Note: the PDK is modified. The flow below ran on ASAP7 with modified .lib files, in which the cells' delays, pin capacitances and power were randomly rescaled. The results are therefore not those of the original ASAP7. The other PDK files (.lef, .gds, wire RC) are unchanged.

==> src/rtl/game_pkg.sv <==
// Shared game constants: horizontal play range, Bluetooth command bytes,
// player direction encoding and the command decoder used by player_ctrl.
package game_pkg;

  // Horizontal range shared by every stage that works in player x coordinates.
  localparam logic [11:0] X_MIN   = 12'd0;
  localparam logic [11:0] X_MAX   = 12'd600;
  localparam logic [11:0] X_RESET = 12'd300;

  // Uppercase command bytes; lowercase differs only in bit 5.
  localparam logic [7:0] CMD_BYTE_L = 8'h4C;
  localparam logic [7:0] CMD_BYTE_R = 8'h52;
  localparam logic [7:0] CMD_BYTE_S = 8'h53;
  localparam logic [7:0] CMD_BYTE_C = 8'h43;
  localparam logic [7:0] CASE_BIT   = 8'h20;

  typedef enum logic [1:0] {STOP, LEFT, RIGHT} dir_t;

  typedef enum logic [1:0] {RX_IDLE, RX_START, RX_DATA, RX_STOP} rx_state_t;

  typedef enum logic [2:0] {CMD_NONE, CMD_LEFT, CMD_RIGHT, CMD_HALT, CMD_CENTER} cmd_t;

  // Clearing bit 5 folds lowercase letters onto uppercase; only the exact
  // upper/lower pair of each letter maps onto a command byte.
  function automatic cmd_t decode_cmd(input logic [7:0] b);
    logic [7:0] u;
    u = b & ~CASE_BIT;
    case (u)
      CMD_BYTE_L: return CMD_LEFT;
      CMD_BYTE_R: return CMD_RIGHT;
      CMD_BYTE_S: return CMD_HALT;
      CMD_BYTE_C: return CMD_CENTER;
      default:    return CMD_NONE;
    endcase
  endfunction

endpackage

==> src/rtl/player_ctrl_uart_rx.sv <==
// 8N1 UART receiver, LSB first, with a 2-FF input synchronizer.
// valid pulses one cycle with data on a good stop bit; frame_err pulses one
// cycle when the stop bit reads low.
module uart_rx
  import game_pkg::*;
#(
  parameter int unsigned BAUD_DIV = 10416
) (
  input  logic       clk,
  input  logic       rst,
  input  logic       rx,
  output logic [7:0] data,
  output logic       valid,
  output logic       frame_err
);

  localparam int unsigned     CW        = (BAUD_DIV > 2) ? $clog2(BAUD_DIV) : 1;
  localparam logic [CW-1:0]   HALF_LAST = CW'(BAUD_DIV / 2 - 1);
  localparam logic [CW-1:0]   FULL_LAST = CW'(BAUD_DIV - 1);

  rx_state_t     state;
  logic [1:0]    sync;
  logic          rx_s;
  logic [CW-1:0] baud_cnt;
  logic [2:0]    bit_cnt;
  logic [7:0]    shreg;

  always_comb rx_s = sync[1];

  // Receiver FSM: synchronizer, mid-bit sampling and byte/err pulses.
  always_ff @(posedge clk) begin
    if (rst) begin
      sync      <= 2'b11;
      state     <= RX_IDLE;
      baud_cnt  <= '0;
      bit_cnt   <= '0;
      shreg     <= '0;
      data      <= '0;
      valid     <= 1'b0;
      frame_err <= 1'b0;
    end else begin
      sync      <= {sync[0], rx};
      valid     <= 1'b0;
      frame_err <= 1'b0;
      case (state)
        RX_IDLE: begin
          baud_cnt <= '0;
          bit_cnt  <= '0;
          if (!rx_s) state <= RX_START;
        end
        RX_START: begin
          if (baud_cnt == HALF_LAST) begin
            baud_cnt <= '0;
            state    <= rx_s ? RX_IDLE : RX_DATA;
          end else begin
            baud_cnt <= baud_cnt + 1'b1;
          end
        end
        RX_DATA: begin
          if (baud_cnt == FULL_LAST) begin
            baud_cnt <= '0;
            shreg    <= {rx_s, shreg[7:1]};
            bit_cnt  <= bit_cnt + 1'b1;
            if (bit_cnt == 3'd7) state <= RX_STOP;
          end else begin
            baud_cnt <= baud_cnt + 1'b1;
          end
        end
        RX_STOP: begin
          if (baud_cnt == FULL_LAST) begin
            baud_cnt <= '0;
            state    <= RX_IDLE;
            if (rx_s) begin
              data  <= shreg;
              valid <= 1'b1;
            end else begin
              frame_err <= 1'b1;
            end
          end else begin
            baud_cnt <= baud_cnt + 1'b1;
          end
        end
        default: state <= RX_IDLE;
      endcase
    end
  end

endmodule

==> src/rtl/player_ctrl.sv <==
// Player paddle controller: receives Bluetooth command bytes over UART,
// tracks the movement direction and steps the player x position on a
// free-running movement tick while the game is running.
module player_ctrl
  import game_pkg::*;
#(
  parameter int unsigned CLK_HZ   = 100_000_000,
  parameter int unsigned BAUD     = 9600,
  parameter int unsigned TICK_DIV = 2097152,
  parameter int unsigned STEP     = 4
) (
  input  logic        clk,
  input  logic        rst,
  input  logic        rx,
  input  logic        ena,
  output logic [11:0] p_x,
  output logic        moving,
  output logic        cmd_err
);

  localparam int unsigned   BAUD_DIV    = CLK_HZ / BAUD;
  localparam int unsigned   TW          = (TICK_DIV > 2) ? $clog2(TICK_DIV) : 1;
  localparam logic [TW-1:0] TICK_LAST   = TW'(TICK_DIV - 1);
  localparam logic [11:0]   STEP_X      = 12'(STEP);
  localparam logic [11:0]   LEFT_LIMIT  = X_MIN + STEP_X;
  localparam logic [11:0]   RIGHT_LIMIT = X_MAX - STEP_X;

  logic [7:0]    rx_data;
  logic          rx_valid;
  logic          rx_frame_err;
  logic [TW-1:0] tick_cnt;
  logic          tick;
  dir_t          dir;
  cmd_t          cmd;

  uart_rx #(
    .BAUD_DIV(BAUD_DIV)
  ) u_rx (
    .clk       (clk),
    .rst       (rst),
    .rx        (rx),
    .data      (rx_data),
    .valid     (rx_valid),
    .frame_err (rx_frame_err)
  );

  // Decode the received byte and flag the movement tick.
  always_comb begin
    cmd  = decode_cmd(rx_data);
    tick = (tick_cnt == TICK_LAST);
  end

  // Free-running movement tick counter, independent of ena.
  always_ff @(posedge clk) begin
    if (rst)       tick_cnt <= '0;
    else if (tick) tick_cnt <= '0;
    else           tick_cnt <= tick_cnt + 1'b1;
  end

  // Command decode, direction state and clamped position update.
  // Clamp compares run before the add/subtract so p_x never wraps; a
  // recenter in the same cycle as a tick takes priority over the step.
  always_ff @(posedge clk) begin
    if (rst) begin
      p_x     <= X_RESET;
      dir     <= STOP;
      moving  <= 1'b0;
      cmd_err <= 1'b0;
    end else begin
      cmd_err <= rx_frame_err || (rx_valid && (cmd == CMD_NONE));
      if (rx_valid) begin
        case (cmd)
          CMD_LEFT: begin
            dir    <= LEFT;
            moving <= 1'b1;
          end
          CMD_RIGHT: begin
            dir    <= RIGHT;
            moving <= 1'b1;
          end
          CMD_HALT, CMD_CENTER: begin
            dir    <= STOP;
            moving <= 1'b0;
          end
          default: ;
        endcase
      end
      if (rx_valid && (cmd == CMD_CENTER)) begin
        p_x <= X_RESET;
      end else if (tick && ena) begin
        case (dir)
          LEFT:    p_x <= (p_x < LEFT_LIMIT)  ? X_MIN : p_x - STEP_X;
          RIGHT:   p_x <= (p_x > RIGHT_LIMIT) ? X_MAX : p_x + STEP_X;
          default: ;
        endcase
      end
    end
  end

endmodule

==> config.mk <==
export PLATFORM = asap7
export DESIGN_NAME = player_ctrl
export DESIGN_NICKNAME = d
export VERILOG_FILES = /design/src/rtl/game_pkg.sv /design/src/rtl/player_ctrl_uart_rx.sv /design/src/rtl/player_ctrl.sv
export SDC_FILE = /design/constraint.sdc
export NUM_CORES = 1
export LEC_CHECK = 0
export ABC_AREA = 0
export BUFFER_PORTS_ARGS = -buffer_cell BUFx2_ASAP7_75t_R
export CORE_MARGIN = 2
export CORE_UTILIZATION = 60
export CORNER = TC
export DETAILED_ROUTE_END_ITERATION = 10
export GPL_ROUTABILITY_DRIVEN = 0
export PLACE_DENSITY = 0.81
export RECOVER_POWER = 100
export SYNTH_ARGS = -nofsm -noshare
export SYNTH_HDL_FRONTEND = slang
export SYNTH_HIERARCHICAL = 1
export SYNTH_MINIMUM_KEEP_SIZE = 0
export SYNTH_SLANG_ARGS = --single-unit
export TC_NLDM_LIB_FILES = /design/modified/asap7sc7p5t_AO_RVT_TT_nldm_211120.lib /design/modified/asap7sc7p5t_INVBUF_RVT_TT_nldm_220122.lib /design/modified/asap7sc7p5t_OA_RVT_TT_nldm_211120.lib /design/modified/asap7sc7p5t_SIMPLE_RVT_TT_nldm_211120.lib /design/modified/asap7sc7p5t_SEQ_RVT_TT_nldm_220123.lib
==> constraint.sdc <==
# times in ps, capacitances in fF
create_clock -name clk -period 450 [get_ports clk]
set_input_delay 90 -clock clk [delete_from_list [all_inputs] [get_ports clk]]
set_output_delay 90 -clock clk [all_outputs]
set_load 2 [all_outputs]
==> asap7_excerpts/config.mk <==
# From asap7/config.mk (excerpt)
# A value set with ?= is a default, which the design's own settings replace.
export DONT_USE_CELLS          = *x1p*_ASAP7* *xp*_ASAP7*
export DONT_USE_CELLS          += SDF* ICG*
export PLACE_DENSITY ?= 0.60
export MIN_ROUTING_LAYER       ?= M2
export MIN_CLK_ROUTING_LAYER   ?= M4
export MAX_ROUTING_LAYER       ?= M7
==> asap7_excerpts/tech.lef <==
# From asap7/lef/asap7_tech_1x_201209.lef (excerpt)
LAYER M2
  TYPE ROUTING ;
  DIRECTION HORIZONTAL ;
  WIDTH 0.018 ;
  PITCH 0.045 0.036 ;
END M2
LAYER M3
  TYPE ROUTING ;
  DIRECTION VERTICAL ;
  PITCH 0.036 ;
  WIDTH 0.018 ;
END M3
LAYER M4
  TYPE ROUTING ;
  DIRECTION HORIZONTAL ;
  PITCH 0.048 ;
  WIDTH 0.024 ;
END M4
LAYER M5
  TYPE ROUTING ;
  DIRECTION VERTICAL ;
  PITCH 0.048 ;
  WIDTH 0.024 ;
END M5
LAYER M6
  TYPE ROUTING ;
  DIRECTION HORIZONTAL ;
  PITCH 0.064 ;
  WIDTH 0.032 ;
END M6
LAYER M7
  TYPE ROUTING ;
  DIRECTION VERTICAL ;
  PITCH 0.064 ;
  WIDTH 0.032 ;
  TYPE ROUTING ;
  DIRECTION VERTICAL ;
END M7
# From asap7/lef/asap7sc7p5t_28_R_1x_220121a.lef (excerpt)
SITE asap7sc7p5t
  CLASS CORE ;
  SIZE 0.054 BY 0.270 ;
END asap7sc7p5t
==> asap7_excerpts/setRC.tcl <==
# From asap7/setRC.tcl (excerpt)
# Resistance in kohm and capacitance in fF, per um of wire. Final timing uses extracted values instead.
set_layer_rc -layer M2 -resistance 4.62311E-02 -capacitance 1.84542E-01
set_layer_rc -layer M3 -resistance 3.63251E-02 -capacitance 1.53955E-01
set_layer_rc -layer M4 -resistance 2.03083E-02 -capacitance 1.89434E-01
set_layer_rc -layer M5 -resistance 1.93005E-02 -capacitance 1.71593E-01
set_layer_rc -layer M6 -resistance 1.18619E-02 -capacitance 1.76146E-01
set_layer_rc -layer M7 -resistance 1.25311E-02 -capacitance 1.47030E-01
set_wire_rc -signal -resistance 3.23151E-02 -capacitance 1.73323E-01
set_wire_rc -clock -resistance 5.13971E-02 -capacitance 1.44549E-01
==> asap7_excerpts/modified/cells.lib <==
/* modified .lib: these are not the original PDK's values */
/* Excerpt of the modified library that the flow read. It holds, for a selection of cell families,
   the type with the most total area after synthesis of run 1. Some cells of the worst setup path
   after layout of run 1 are included. Delay tables are given for some arcs of that path, cut to the
   rows and columns near its slews and loads. Where several tables fit an arc's edges, the slowest
   sets its delay; tables that set no delay on this path are left out. Further tables are examples,
   with their first few index points only. All files have the units and conditions of the first.
   Everything else is left out. */
/* /design/modified/asap7sc7p5t_AO_RVT_TT_nldm_211120.lib (modified) */
library (asap7sc7p5t_AO_RVT_TT_nldm_211120) {
  delay_model : table_lookup;
  capacitive_load_unit (1,ff);
  leakage_power_unit : "1pW";
  time_unit : "1ps";
  voltage_unit : "1V";
  input_threshold_pct_fall : 50;
  input_threshold_pct_rise : 50;
  nom_voltage : 0.7;
  output_threshold_pct_fall : 50;
  output_threshold_pct_rise : 50;
  slew_lower_threshold_pct_fall : 10;
  slew_lower_threshold_pct_rise : 10;
  slew_upper_threshold_pct_fall : 90;
  slew_upper_threshold_pct_rise : 90;
  lu_table_template (delay_template_7x7_x1) {
    variable_1 : input_net_transition;
    variable_2 : total_output_net_capacitance;
  }
  cell (AOI21x1_ASAP7_75t_R) {
    area : 0.11664;
    leakage_power () {
      value : 238.683;
    }
    pin (Y) {
      direction : output;
      function : "(!A1 * !B) + (!A2 * !B)";
      max_capacitance : 23.04;
      timing () {
        related_pin : "A1";
        timing_sense : negative_unate;
        timing_type : combinational;
        cell_rise (delay_template_7x7_x1) {
          index_1 ("5, 10, 20");
          index_2 ("0.36, 0.72, 1.44");
          values ( \
            "6.49695, 7.71196, 10.0466", \
            "7.48865, 8.69213, 11.0407", \
            "8.96832, 10.4171, 13.027" \
          );
        }
      }
    }
    pin (A1) {
      direction : input;
      capacitance : 1.62428;
    }
    pin (A2) {
      direction : input;
      capacitance : 1.4064;
    }
    pin (B) {
      direction : input;
      capacitance : 1.65618;
    }
  }
}
/* /design/modified/asap7sc7p5t_INVBUF_RVT_TT_nldm_220122.lib (modified) */
library (asap7sc7p5t_INVBUF_RVT_TT_nldm_211120) {
  lu_table_template (delay_template_7x7_x1) {
    variable_1 : input_net_transition;
    variable_2 : total_output_net_capacitance;
  }
  cell (BUFx2_ASAP7_75t_R) {
    area : 0.0729;
    leakage_power () {
      value : 276.945;
    }
    pin (Y) {
      direction : output;
      function : "A";
      max_capacitance : 92.16;
      timing () {
        related_pin : "A";
        timing_sense : positive_unate;
        timing_type : combinational;
        cell_rise (delay_template_7x7_x1) {
          index_1 ("5, 10, 20");
          index_2 ("1.44, 2.88");
          values ( \
            "17.1391, 20.4947", \
            "18.9382, 22.2233", \
            "22.2077, 25.515" \
          );
        }
      }
    }
    pin (A) {
      direction : input;
      capacitance : 0.528936;
    }
  }
  cell (INVx1_ASAP7_75t_R) {
    area : 0.04374;
    leakage_power () {
      value : 96.6901;
    }
    pin (Y) {
      direction : output;
      function : "!A";
      max_capacitance : 46.08;
      timing () {
        related_pin : "A";
        timing_sense : negative_unate;
        timing_type : combinational;
        cell_rise (delay_template_7x7_x1) {
          index_1 ("5, 10");
          index_2 ("0.72, 1.44, 2.88");
          values ( \
            "7.18344, 10.2349, 16.1985", \
            "9.04733, 12.0805, 18.0054" \
          );
        }
      }
    }
    pin (A) {
      direction : input;
      capacitance : 0.892696;
    }
  }
}
/* /design/modified/asap7sc7p5t_OA_RVT_TT_nldm_211120.lib (modified) */
library (asap7sc7p5t_OA_RVT_TT_nldm_211120) {
  lu_table_template (delay_template_7x7_x1) {
    variable_1 : input_net_transition;
    variable_2 : total_output_net_capacitance;
  }
  cell (OA211x2_ASAP7_75t_R) {
    area : 0.11664;
    leakage_power () {
      value : 316.892;
    }
    pin (Y) {
      direction : output;
      function : "(A1 * B * C) + (A2 * B * C)";
      max_capacitance : 92.16;
      timing () {
        related_pin : "B";
        timing_sense : positive_unate;
        timing_type : combinational;
        when : "(A1 * A2 * C)";
        cell_fall (delay_template_7x7_x1) {
          index_1 ("10, 20, 40, 80");
          index_2 ("1.44, 2.88");
          values ( \
            "40.1506, 44.5571", \
            "43.748, 48.1333", \
            "52.0233, 56.3506", \
            "67.2068, 71.6541" \
          );
        }
      }
    }
    pin (A1) {
      direction : input;
      capacitance : 0.712614;
    }
    pin (A2) {
      direction : input;
      capacitance : 0.754686;
    }
    pin (B) {
      direction : input;
      capacitance : 0.574966;
    }
    pin (C) {
      direction : input;
      capacitance : 0.590503;
    }
  }
}
/* /design/modified/asap7sc7p5t_SIMPLE_RVT_TT_nldm_211120.lib (modified) */
library (asap7sc7p5t_SIMPLE_RVT_TT_nldm_211120) {
  lu_table_template (delay_template_7x7_x1) {
    variable_1 : input_net_transition;
    variable_2 : total_output_net_capacitance;
  }
  power_lut_template (power_template_7x7_x1) {
    variable_1 : input_transition_time;
    variable_2 : total_output_net_capacitance;
  }
  cell (AND2x2_ASAP7_75t_R) {
    area : 0.08748;
    leakage_power () {
      value : 223.181;
    }
    pin (Y) {
      direction : output;
      function : "(A * B)";
      max_capacitance : 92.16;
    }
    pin (A) {
      direction : input;
      capacitance : 0.555825;
    }
    pin (B) {
      direction : input;
      capacitance : 0.60527;
    }
  }
  cell (AND5x1_ASAP7_75t_R) {
    area : 0.11664;
    pin (Y) {
      direction : output;
      function : "(A * B * C * D * E)";
      max_capacitance : 368.64;
      timing () {
        related_pin : "D";
        timing_sense : positive_unate;
        timing_type : combinational;
        cell_rise (delay_template_7x7_x1) {
          index_1 ("20, 40, 80");
          index_2 ("5.76, 11.52, 23.04");
          values ( \
            "57.3689, 78.7913, 120.338", \
            "60.1692, 81.5891, 123.147", \
            "64.6901, 86.2401, 127.82" \
          );
        }
      }
    }
    pin (A) {
      direction : input;
      capacitance : 0.592772;
    }
    pin (B) {
      direction : input;
      capacitance : 0.537811;
    }
    pin (C) {
      direction : input;
      capacitance : 0.536744;
    }
    pin (D) {
      direction : input;
      capacitance : 0.538399;
    }
    pin (E) {
      direction : input;
      capacitance : 0.580778;
    }
  }
  cell (NAND2x1_ASAP7_75t_R) {
    area : 0.08748;
    leakage_power () {
      value : 93.9726;
    }
    pin (Y) {
      direction : output;
      function : "(!A) + (!B)";
      max_capacitance : 46.08;
      timing () {
        related_pin : "B";
        timing_sense : negative_unate;
        timing_type : combinational;
        cell_fall (delay_template_7x7_x1) {
          index_1 ("80, 160");
          index_2 ("0.72, 1.44");
          values ( \
            "16.94, 22.6712", \
            "20.4264, 28.2178" \
          );
        }
      }
      internal_power () {
        related_pin : "B";
        rise_power (power_template_7x7_x1) {
          index_1 ("5, 10, 20");
          index_2 ("0.72, 1.44");
          values ( \
            "0.190017, 0.197576", \
            "0.182542, 0.188464", \
            "0.175147, 0.179653" \
          );
        }
      }
    }
    pin (A) {
      direction : input;
      capacitance : 1.35655;
    }
    pin (B) {
      direction : input;
      capacitance : 1.35675;
    }
  }
  cell (NOR2x1_ASAP7_75t_R) {
    area : 0.08748;
    leakage_power () {
      value : 126.377;
    }
    pin (Y) {
      direction : output;
      function : "(!A * !B)";
      max_capacitance : 46.08;
    }
    pin (A) {
      direction : input;
      capacitance : 1.08147;
    }
    pin (B) {
      direction : input;
      capacitance : 1.09855;
    }
  }
  cell (NOR3x2_ASAP7_75t_R) {
    area : 0.2916;
    pin (Y) {
      direction : output;
      function : "(!A * !B * !C)";
      max_capacitance : 92.16;
      timing () {
        related_pin : "A";
        timing_sense : negative_unate;
        timing_type : combinational;
        cell_rise (delay_template_7x7_x1) {
          index_1 ("20, 40, 80");
          index_2 ("1.44, 2.88");
          values ( \
            "9.55656, 12.0399", \
            "11.7855, 15.007", \
            "14.5853, 18.9406" \
          );
        }
      }
    }
    pin (A) {
      direction : input;
      capacitance : 2.87588;
    }
    pin (B) {
      direction : input;
      capacitance : 2.81247;
    }
    pin (C) {
      direction : input;
      capacitance : 2.59446;
    }
  }
  cell (OR3x1_ASAP7_75t_R) {
    area : 0.08748;
    leakage_power () {
      value : 97.7986;
    }
    pin (Y) {
      direction : output;
      function : "(A) + (B) + (C)";
      max_capacitance : 46.08;
      timing () {
        related_pin : "A";
        timing_sense : positive_unate;
        timing_type : combinational;
        cell_rise (delay_template_7x7_x1) {
          index_1 ("5, 10");
          index_2 ("0.72, 1.44");
          values ( \
            "10.2446, 12.601", \
            "11.5349, 13.8869" \
          );
        }
      }
      internal_power () {
        related_pin : "C";
        rise_power (power_template_7x7_x1) {
          index_1 ("5, 10, 20");
          index_2 ("0.72, 1.44");
          values ( \
            "0.0705168, 0.0734672", \
            "0.0679169, 0.0708124", \
            "0.0652107, 0.0674748" \
          );
        }
      }
    }
    pin (A) {
      direction : input;
      capacitance : 0.751216;
    }
    pin (B) {
      direction : input;
      capacitance : 0.702389;
    }
    pin (C) {
      direction : input;
      capacitance : 0.702752;
    }
  }
  cell (TIELOx1_ASAP7_75t_R) {
    area : 0.04374;
    leakage_power () {
      value : 1.75493;
    }
    pin (L) {
      direction : output;
      function : "0";
    }
  }
  cell (XNOR2x2_ASAP7_75t_R) {
    area : 0.16038;
    leakage_power () {
      value : 231.806;
    }
    pin (Y) {
      direction : output;
      function : "(A * B) + (!A * !B)";
      max_capacitance : 92.16;
      timing () {
        related_pin : "A";
        timing_sense : positive_unate;
        timing_type : combinational;
        when : "B";
        cell_rise (delay_template_7x7_x1) {
          index_1 ("5, 10");
          index_2 ("1.44, 2.88");
          values ( \
            "19.8862, 23.2423", \
            "20.9348, 24.2904" \
          );
        }
      }
    }
    pin (A) {
      direction : input;
      capacitance : 1.0991;
    }
    pin (B) {
      direction : input;
      capacitance : 1.06259;
    }
  }
}
/* /design/modified/asap7sc7p5t_SEQ_RVT_TT_nldm_220123.lib (modified) */
library (asap7sc7p5t_SEQ_RVT_TT_nldm_220123) {
  lu_table_template (delay_template_7x7) {
    variable_1 : input_net_transition;
    variable_2 : total_output_net_capacitance;
  }
  power_lut_template (passive_power_template_7x1) {
    variable_1 : input_transition_time;
  }
  cell (DFFHQNx1_ASAP7_75t_R) {
    area : 0.2916;
    leakage_power () {
      value : 257.305;
    }
    pin (QN) {
      direction : output;
      function : "IQN";
      max_capacitance : 46.08;
      timing () {
        related_pin : "CLK";
        timing_sense : non_unate;
        timing_type : rising_edge;
        cell_fall (delay_template_7x7) {
          index_1 ("20, 40, 80");
          index_2 ("5.76, 11.52, 23.04");
          values ( \
            "53.4689, 67.9125, 94.6267", \
            "57.4098, 71.8641, 98.5712", \
            "62.8339, 77.2821, 103.989" \
          );
        }
      }
    }
    pin (CLK) {
      direction : input;
      capacitance : 0.560188;
      internal_power () {
        when : "(!D * !QN)";
        fall_power (passive_power_template_7x1) {
          index_1 ("5, 10, 20");
          values ( \
            "0.418901, 0.416396, 0.412089" \
          );
        }
      }
    }
    pin (D) {
      direction : input;
      capacitance : 0.65941;
    }
    ff (IQN,IQNN) {
      clocked_on : "CLK";
      next_state : "!D";
    }
  }
}
# results with the modified .lib
---- Cells and area after synthesis of run 1, for the excerpt's cell types ----
instances and area
  cell type                      count  area (µm²)
  DFFHQNx1                       74     21.578
  NAND2x1                        50     4.374
  OR3x1                          30     2.624
  OA211x2                        21     2.449
  INVx1                          49     2.143
  AND2x2                         21     1.837
  AOI21x1                        14     1.633
  BUFx2                          19     1.385
  XNOR2x2                        6      0.962
  NOR2x1                         8      0.700
  AND5x1                         5      0.583
  NOR3x2                         1      0.292
  TIELOx1                        1      0.044
  types not in the excerpt (29)  156    18.633
  all cells                      455    59.239

---- Slew, load and delay along the final worst setup path of run 1 ----
Loads are pin plus wire capacitance. Wire resistance can move a delay away from a plain table lookup.
start of the path
  kind .................................... reg-to-reg
  clock arrival at the launching flip-flop .. 64.9 ps
arc by arc
  cell type  pins       transitions   wire delay to the input (ps)  slew at the input (ps)  load (fF)  cell delay (ps)
  DFFHQNx1   CLK -> QN  rise -> fall  0.0                           38.4                    8.94       64.4
  NOR3x2     A -> Y     fall -> rise  1.4                           54.8                    2.49       15.3
  AND5x1     D -> Y     rise -> rise  0.4                           20.7                    8.00       65.4
  AND5x1     D -> Y     rise -> rise  0.6                           74.2                    16.57      101.4
  NAND2x1    B -> Y     rise -> fall  5.0                           147.4                   0.75       20.1
  OA211x2    B -> Y     fall -> fall  0.1                           29.8                    0.78       45.8
end of the path
  arrival time ............................ 384.9 ps
  data required time ...................... 512.4 ps
  setup slack ............................. 127.6 ps

# results with the modified .lib
==> results_dict.tcl, run 1 <==
set metrics [dict create \
    post-route-min-period_ps 322 \
    post-dp-hpwl_um 647 \
    cts_resized 0 \
    ir_worst_vdd_v 0.00177 \
    ios 18 \
    critPathArrivalTime_ps 385 \
    rows 36 \
    path_delay_family "simple AND/OR/NAND/NOR gates" \
    port_buffers 15 \
    routedWlPerCell_um 1.72 \
    cts_tree "done" \
    critPathBufInv 0 \
    dp_slack_ps 137 \
    slew_headroom_pct 52.2 \
    clk_pin_slew_ps 38 \
    antennaDiodeCount 0 \
    drive_gt1_share_pct 27.9 \
    post_dp_cell_area_um2 58.7 \
    avgSynthCellArea_um2 0.130 \
    synthCells 451 \
    setup_tns_ps 0 \
    yosysWarnings 33 \
    clockBufferDepth 2 \
    syn-cell-area_um2 58.7 \
    crit_path_max_incr_delay_ps 101 \
    crit_cells 5 \
    initial_core_util_pct 61.4 \
    path_common_cell "AND5x1" \
    rr_worst_depth 5 \
    finalWorstSetupSlack_ps 128 \
    power_density_nw_per_um2 4780 \
    die_w_um 13.9 \
    setup_viol 0 \
    fin_nets 451 \
    first_pass_iters 3 \
    num_vias 3809 \
    cts_inserted_buffers 9 \
    hold_buffers 0 \
    die-area_um2 193 \
    cts.htree.levels 3 \
    slew_viol_final 0 \
    post-route-period-util_pct 71.7 \
    cts_sinks 73 \
    m4_length_um 55 \
    root_buffer "BUFx2" \
    min_path_cells 1 \
    gr-usage-all-layers_pct 5.71 \
    crit_slowest_cell "AND5x1" \
    grt_pass1_wl_um 1520 \
    via_per_inst 7.28 \
    path_cells "NOR3x2, AND5x1, AND5x1, NAND2x1, OA211x2" \
    clock.fmax_ghz 3.10 \
    fin_area_um2 60.3 \
    wirelength_um 899 \
    coreArea_um2 95.5 \
    maxCapViolCount 0 \
    grt_pass1_vias 3507 \
    required_ps 512 \
    die_h_um 13.9 \
    worst_hold_path_type "flip-flop to flip-flop" \
    drcViolationCount 0 \
    tightest_slew_ps 153 \
    grt_start_max_net_pins 20 \
    cp_max_fo 15 \
    grt_setup_unrepaired "false" \
    crit_type "flip-flop to flip-flop" \
    finalHoldViolCount 0 \
    leakagePower_nw 79.4 \
    cp-start-kind "flip-flop" \
    worstSkewPairLatency_ps 68 \
    r2r_slack_ps 128 \
    wl_m2_um 365 \
    status "completed" \
    antenna_left 0 \
    dr.first_iter.drc_count 156 \
    dr_wl_m3_um 460 \
    area_growth_pct 2.68 \
    cts_setup_buffers 0 \
    end_kind "flip-flop" \
    grt_overflow 0 \
    fin_skew_ps 7.08 \
]
==> metal layers <==
layer  vias up  track usage, %  share of wire, %
M4          23            1.42               6.1
M1        1566               -                 -
M3         144            11.9                51
M6           0               0                 0
M7           -               0                 0
M5           0            1.66               2.0
M2        2076            12.7                41
==> state kept, by name, summed over array words and instances, names as in the netlist, 2 cells and up <==
register       count
u_rx/shreg         8
u_rx/state         2
tick_cnt          21
p_x               10
u_rx/bit_cnt       3
dir                2
u_rx/sync          2
u_rx/data          7
u_rx/baud_cnt     14
==> worst reg2reg max path, stage by stage (launching register included) <==
cell and delay [ps]:
DFFHQNx1 64, NOR3x2 17, AND5x1 66, AND5x1 102, NAND2x1 25, OA211x2 46
==> final cells by class <==
class                           count  area [µm²]
Inverter                           50        2.22
Tie cell                            2      0.0875
Clock buffer                       14        1.65
Tap cell                           72        2.10
Timing Repair Buffer               15        1.09
Clock inverter                      1      0.0583
Sequential cell                    73        21.3
Multi-Input combinational cell    296        31.8
Fill cell                         466        35.3
==> placed cells by master (no fill, tap or decap), types with 2 or more instances in the layout <==
master and instances:
XOR2x2 6, OR3x1 30, AND3x1 21, AO221x1 3, DFFHQNx1 73, NOR3x1 2
AOI21x1 14, AO32x1 5, BUFx4 2, INVx2 3, NAND3x1 3, AND2x2 21
AO21x1 13, XNOR2x2 6, OAI21x1 8, OR4x1 16, OA31x2 2, BUFx2 24
NOR2x1 8, AO31x2 2, AND5x1 6, BUFx16f 2, TIELOx1 2, OA211x2 20
AND2x4 4, OR5x1 12, OR2x2 9, AND4x1 5, AND3x2 7, NAND2x1 49
OA21x2 12, AOI211x1 6, INVx1 48
==> path summary, 6_finish.rpt <==
path	from	to
setup reg to reg	u_rx/baud_cnt[0]	u_rx/data[1]
hold reg to reg	u_rx/sync[0]	u_rx/sync[1]
setup / recovery	u_rx/baud_cnt[0]	u_rx/data[1]
hold / removal	u_rx/sync[0]	u_rx/sync[1]
==> power by group <==
group	internal (mW)	total, mW	switching [mW]
registers	0.140	0.143	0.00307
logic	0.00333	0.0113	0.00789
clock network	0.0600	0.133	0.0735
total	0.203	0.288	0.0844
==> per-stage QoR <==
| step | total power, mW | instances | util (%) | hold slack, ps |
|---|---|---|---|---|
| final | 0.288 | 523 | 63.1 | 32.9 |
| after global routing | 0.297 | 523 | 63.1 | 34.0 |
| after CTS | 0.290 | 523 | 63.3 | 32.1 |
| after detailed placement | 0.161 | 508 | 61.5 | 37.3 |
| after global placement | 0.161 | 508 | 61.5 | 37.5 |
| after floorplan | 0.162 | 452 | - | 36.4 |
Power figures use the tool's default switching activity.
==> run 2, diff against run 1 <==
- clock period: 450 -> 340 ps (I/O delays scaled with it)
# results with the modified .lib
==> run 2 against run 1 <==
Net effect: global-route usage increased by 0.15 points; register-to-register slack got worse by 82 ps; highest routed layer unchanged; largest cell class unchanged; design area up 0.87%.
==> results_dict.tcl, run 2 (same netlist as run 1, synthesis figures left out) <==
set metrics [dict create \
    crit_type "flip-flop to flip-flop" \
    fillerInstances 495 \
    drive_gt1_share_pct 29.5 \
    layout_common_cells "DFFHQNx1, NAND2x1, INVx1" \
    cts_resized 0 \
    cts_tree "done" \
    rr_worst_depth 6 \
    ios 18 \
    post-dp-hpwl_um 688 \
    fin_nets 461 \
    maxCapViolCount 0 \
    status "completed" \
    largest_register_ffs 21 \
    min_path_cells 2 \
    fin_skew_ps 6.78 \
    grt_start_max_net_pins 16 \
    clk_pin_slew_ps 39 \
    root_buffer "BUFx2" \
    regMostFlops "tick_cnt" \
    seqCellArea_um2 21.3 \
    r2r-end "u_rx/data[4]" \
    wirelength_um 927 \
    first_pass_iters 4 \
    setup_tns_ps 0 \
    initial_core_util_pct 61.4 \
    antennaDiodeCount 0 \
    fin_area_um2 60.8 \
    min_to "u_rx/sync[0]" \
    required_ps 402 \
    grt_setup_unrepaired "false" \
    clockBufferDepth 2 \
    cp-start-kind "flip-flop" \
    top_regs "tick_cnt: 21 flops, u_rx/baud_cnt: 14 flops, p_x: 10 flops" \
    dr_wl_m3_um 492 \
    rows 36 \
    die_h_um 13.9 \
    leakagePower_nw 81.4 \
    m4_length_um 66 \
    cts_inserted_buffers 9 \
    ir_worst_vdd_v 0.00271 \
    die-area_um2 193 \
    hold_buffers 0 \
    via_per_inst 7.20 \
    multi_input_area_um2 31.8 \
    dr.first_iter.drc_count 83 \
    setup_viol 0 \
    cts_setup_buffers 0 \
    final_common_cell "DFFHQNx1" \
    worst_hold_path_type "input pin to flip-flop" \
    wl_m2_um 358 \
    grt_overflow 0 \
    routedWlPerCell_um 1.74 \
    port_buffers 15 \
    coreArea_um2 95.5 \
    slew_headroom_pct 52.8 \
    antenna_left 0 \
    rr_startpoint "u_rx/baud_cnt[9]" \
    finalHoldViolCount 0 \
    clock.fmax_ghz 3.40 \
    r2r_slack_ps 45 \
    post-route-period-util_pct 86.6 \
    post_dp_cell_area_um2 59.6 \
    cts_sinks 73 \
    holdCritStartpoint "rx" \
    cts.htree.levels 3 \
    cp_max_fo 15 \
    post-route-min-period_ps 295 \
    die_w_um 13.9 \
    grt_pass1_wl_um 1570 \
    end_kind "flip-flop" \
    area_growth_pct 3.58 \
    power_density_nw_per_um2 5920 \
    drcViolationCount 0 \
    tightest_slew_ps 151 \
    gr-usage-all-layers_pct 5.87 \
    critPathArrivalTime_ps 357 \
    slew_viol_final 0 \
    worstSkewPairLatency_ps 65 \
    grt_pass1_vias 3620 \
    num_vias 3835 \
]
run 2: layer usage:
metal | global-route usage (%) | part of all wire (%)
M7 | 0 | 0
M6 | 0 | 0
M5 | 0.915 | 0.97
M4 | 1.97 | 7.1
M3 | 12.9 | 53
M2 | 12.4 | 39
run 2: worst max-delay path, cell delays in order (launching register included):
cell and delay [ps]:
DFFHQNx1 59, AND2x4 24, AND5x1 64, AND5x1 44
BUFx3 38, NAND2x1 16, OA211x2 41
run 2: worst max path at each step:
| stage | startpoint | to | cells past startpoint |
|---|---|---|---|
| 5_1_grt | p_x[2] | p_x[2] | 3 |
| 4_1_cts | p_x[2] | p_x[2] | 3 |
| 6_report | u_rx/baud_cnt[9] | u_rx/data[4] | 6 |
| 3_3_place_gp | tick_cnt[0] | tick_cnt[1] | 5 |
| 3_5_place_dp | tick_cnt[0] | p_x[7] | 6 |
| 2_1_floorplan | tick_cnt[0] | tick_cnt[1] | 7 |
run 2: cell type report:
| class | instances | share of cell area, % |
|---|---|---|
| clock buffers | 13 | 2.11 |
| clock inverters | 2 | 0.216 |
| inverters | 50 | 3.65 |
| multi-input cells | 296 | 52.3 |
| flip-flops and latches | 73 | 35.0 |
| well taps | 72 | 3.45 |
| tie cells | 2 | 0.144 |
| repair buffers | 25 | 3.14 |
run 2: power breakdown:
part | internal, mW | switching, mW | leakage (nW)
registers | 0.185 | 0.00409 | 17.9
clock network | 0.0592 | 0.0955 | 3.25
logic | 0.00495 | 0.0107 | 60.3
run 2: through the flow:
step	instances	worst slack [ps]	power [mW]	utilization (%)	hold WS, ps
3_3_place_gp	518	70.6	0.214	62.4	37.1
5_1_grt	533	38.0	0.369	63.6	14.0
2_1_floorplan	452	57.5	0.214	-	36.4
6_report	533	45.5	0.360	63.6	19.8
3_5_place_dp	518	68.0	0.214	62.4	37.4
4_1_cts	533	56.3	0.361	63.9	17.9
==> run 3, diff against run 2 <==
- REMOVE_ABC_BUFFERS: default -> 1
# results with the modified .lib
==> run 3 against run 2 <==
Net effect: core utilization decreased by 0.11 points; largest cell class unchanged; flip-flop and latch count unchanged; count of clock-buffer cells in the layout fell by 3; register-to-register slack lost 14 ps; fmax fell by 4.4%.
==> results_dict.tcl, run 3 (same netlist as run 1, synthesis figures left out) <==
set metrics [dict create \
    leakagePower_nw 80.7 \
    crit_slowest_cell "AND5x1" \
    critPathArrivalTime_ps 372 \
    cts.htree.levels 3 \
    top_regs "tick_cnt: 21 flops, u_rx/baud_cnt: 14 flops, p_x: 10 flops" \
    gr-usage-all-layers_pct 5.72 \
    antennaDiodeCount 0 \
    die_w_um 13.9 \
    r2r_slack_ps 32 \
    rows 36 \
    grt_setup_unrepaired "false" \
    cts_tree "done" \
    slew_headroom_pct 52.9 \
    post-route-period-util_pct 90.6 \
    tightest_slew_ps 151 \
    drive_gt1_share_pct 29.8 \
    antenna_left 0 \
    hold_buffers 0 \
    worstSkewPairLatency_ps 67 \
    finalWorstSetupSlack_ps 31.9 \
    coreArea_um2 95.5 \
    die_h_um 13.9 \
    hold_slack_ps 19.6 \
    worst_hold_path_type "input pin to flip-flop" \
    path_common_cell "AND5x1" \
    cp_max_fo 15 \
    dp_slack_ps 67.4 \
    routedWlPerCell_um 1.72 \
    power_density_nw_per_um2 5760 \
    cts_setup_buffers 0 \
    regMostFlops "tick_cnt" \
    ios 18 \
    cp-start-kind "flip-flop" \
    maxCapViolCount 0 \
    largest_register_ffs 21 \
    wirelength_um 919 \
    initial_core_util_pct 61.4 \
    grt_overflow 0 \
    setup_viol 0 \
    slew_viol_final 0 \
    grt_pass1_vias 3557 \
    clockBufferDepth 2 \
    die-area_um2 193 \
    via_per_inst 7.24 \
    crit_path_max_incr_delay_ps 63 \
    num_vias 3875 \
    setup_tns_ps 0 \
    final_common_cell "DFFHQNx1" \
    grt_start_max_net_pins 16 \
    cts_sinks 73 \
    ir_worst_vdd_v 0.00231 \
    crit_type "flip-flop to flip-flop" \
    root_buffer "BUFx2" \
    required_ps 404 \
    area_growth_pct 3.40 \
    layout_common_cells "DFFHQNx1, NAND2x1, INVx1" \
    port_buffers 15 \
    post-dp-hpwl_um 692 \
    clock.fmax_ghz 3.25 \
    path_cells "AND2x4, AND5x1, AND5x1, BUFx2, NAND2x1, OA211x2" \
    cts_inserted_buffers 9 \
    finalHoldViolCount 0 \
    fillerInstances 497 \
    end_kind "flip-flop" \
    fin_skew_ps 8.42 \
    post-route-min-period_ps 308 \
    first_pass_iters 4 \
    dr.first_iter.drc_count 118 \
    grt_pass1_wl_um 1540 \
    drcViolationCount 0 \
    cts_resized 0 \
    fin_nets 462 \
    status "completed" \
    clk_pin_slew_ps 45 \
]
run 3: cell count changes in the layout (fill, tap and decap cells not counted), sizes merged:
| cell | change |
|---|---|
| BUF | -2 |
| INV | +4 |
run 3: area by class of cell:
type	instances	area [µm²]	area share, %
clock buffer	10	0.802	1.32
clock inverter	6	0.452	0.745
inverter	50	2.22	3.65
multi-input combinational	296	31.8	52.4
sequential	73	21.3	35.1
tap	72	2.10	3.46
tie	2	0.0875	0.144
timing repair buffer	26	1.97	3.24
run 3: per-layer routing:
| layer | wire, µm | global-route usage (%) |
|---|---|---|
| M7 | 0 | 0 |
| M6 | 0 | 0 |
| M5 | 13 | 1.33 |
| M4 | 58 | 1.54 |
| M3 | 477 | 12.2 |
| M2 | 370 | 12.5 |
run 3: critical path, delay by kind of cell, from the launching register on:
family                 cells  cell delay, ps
AND/OR/NAND/NOR            4             148
buffers and inverters      1              50
flip-flops                 1              60
AO/OA/AOI/OAI              1              42
run 3: per-stage QoR:
| stage | total power [mW] | cell area [µm²] | cells | util (%) |
|---|---|---|---|---|
| 2_1_floorplan | 0.209 | 55.5 | 421 | - |
| 3_3_place_gp | 0.214 | 59.7 | 519 | 62.5 |
| 3_5_place_dp | 0.214 | 59.7 | 519 | 62.5 |
| 4_1_cts | 0.351 | 61.0 | 535 | 63.8 |
| 5_1_grt | 0.360 | 60.7 | 535 | 63.5 |
| 6_report | 0.349 | 60.7 | 535 | 63.5 |
run 3: final timing paths:
kind,startpoint,end,cells after the start
setup / recovery,u_rx/baud_cnt[9],u_rx/data[0],6
setup reg to reg,u_rx/baud_cnt[9],u_rx/data[0],6
hold / removal,rx,u_rx/sync[0],2
hold reg to reg,u_rx/sync[0],u_rx/sync[1],1
run 3: power breakdown:
part           switching (mW)  total [mW]  leakage [nW]  internal, mW
sequential            0.00405       0.189          17.9         0.185
combinational          0.0107      0.0158          60.3       0.00508
clock                   0.108       0.144          2.58        0.0364
total                   0.122       0.349          80.7         0.227
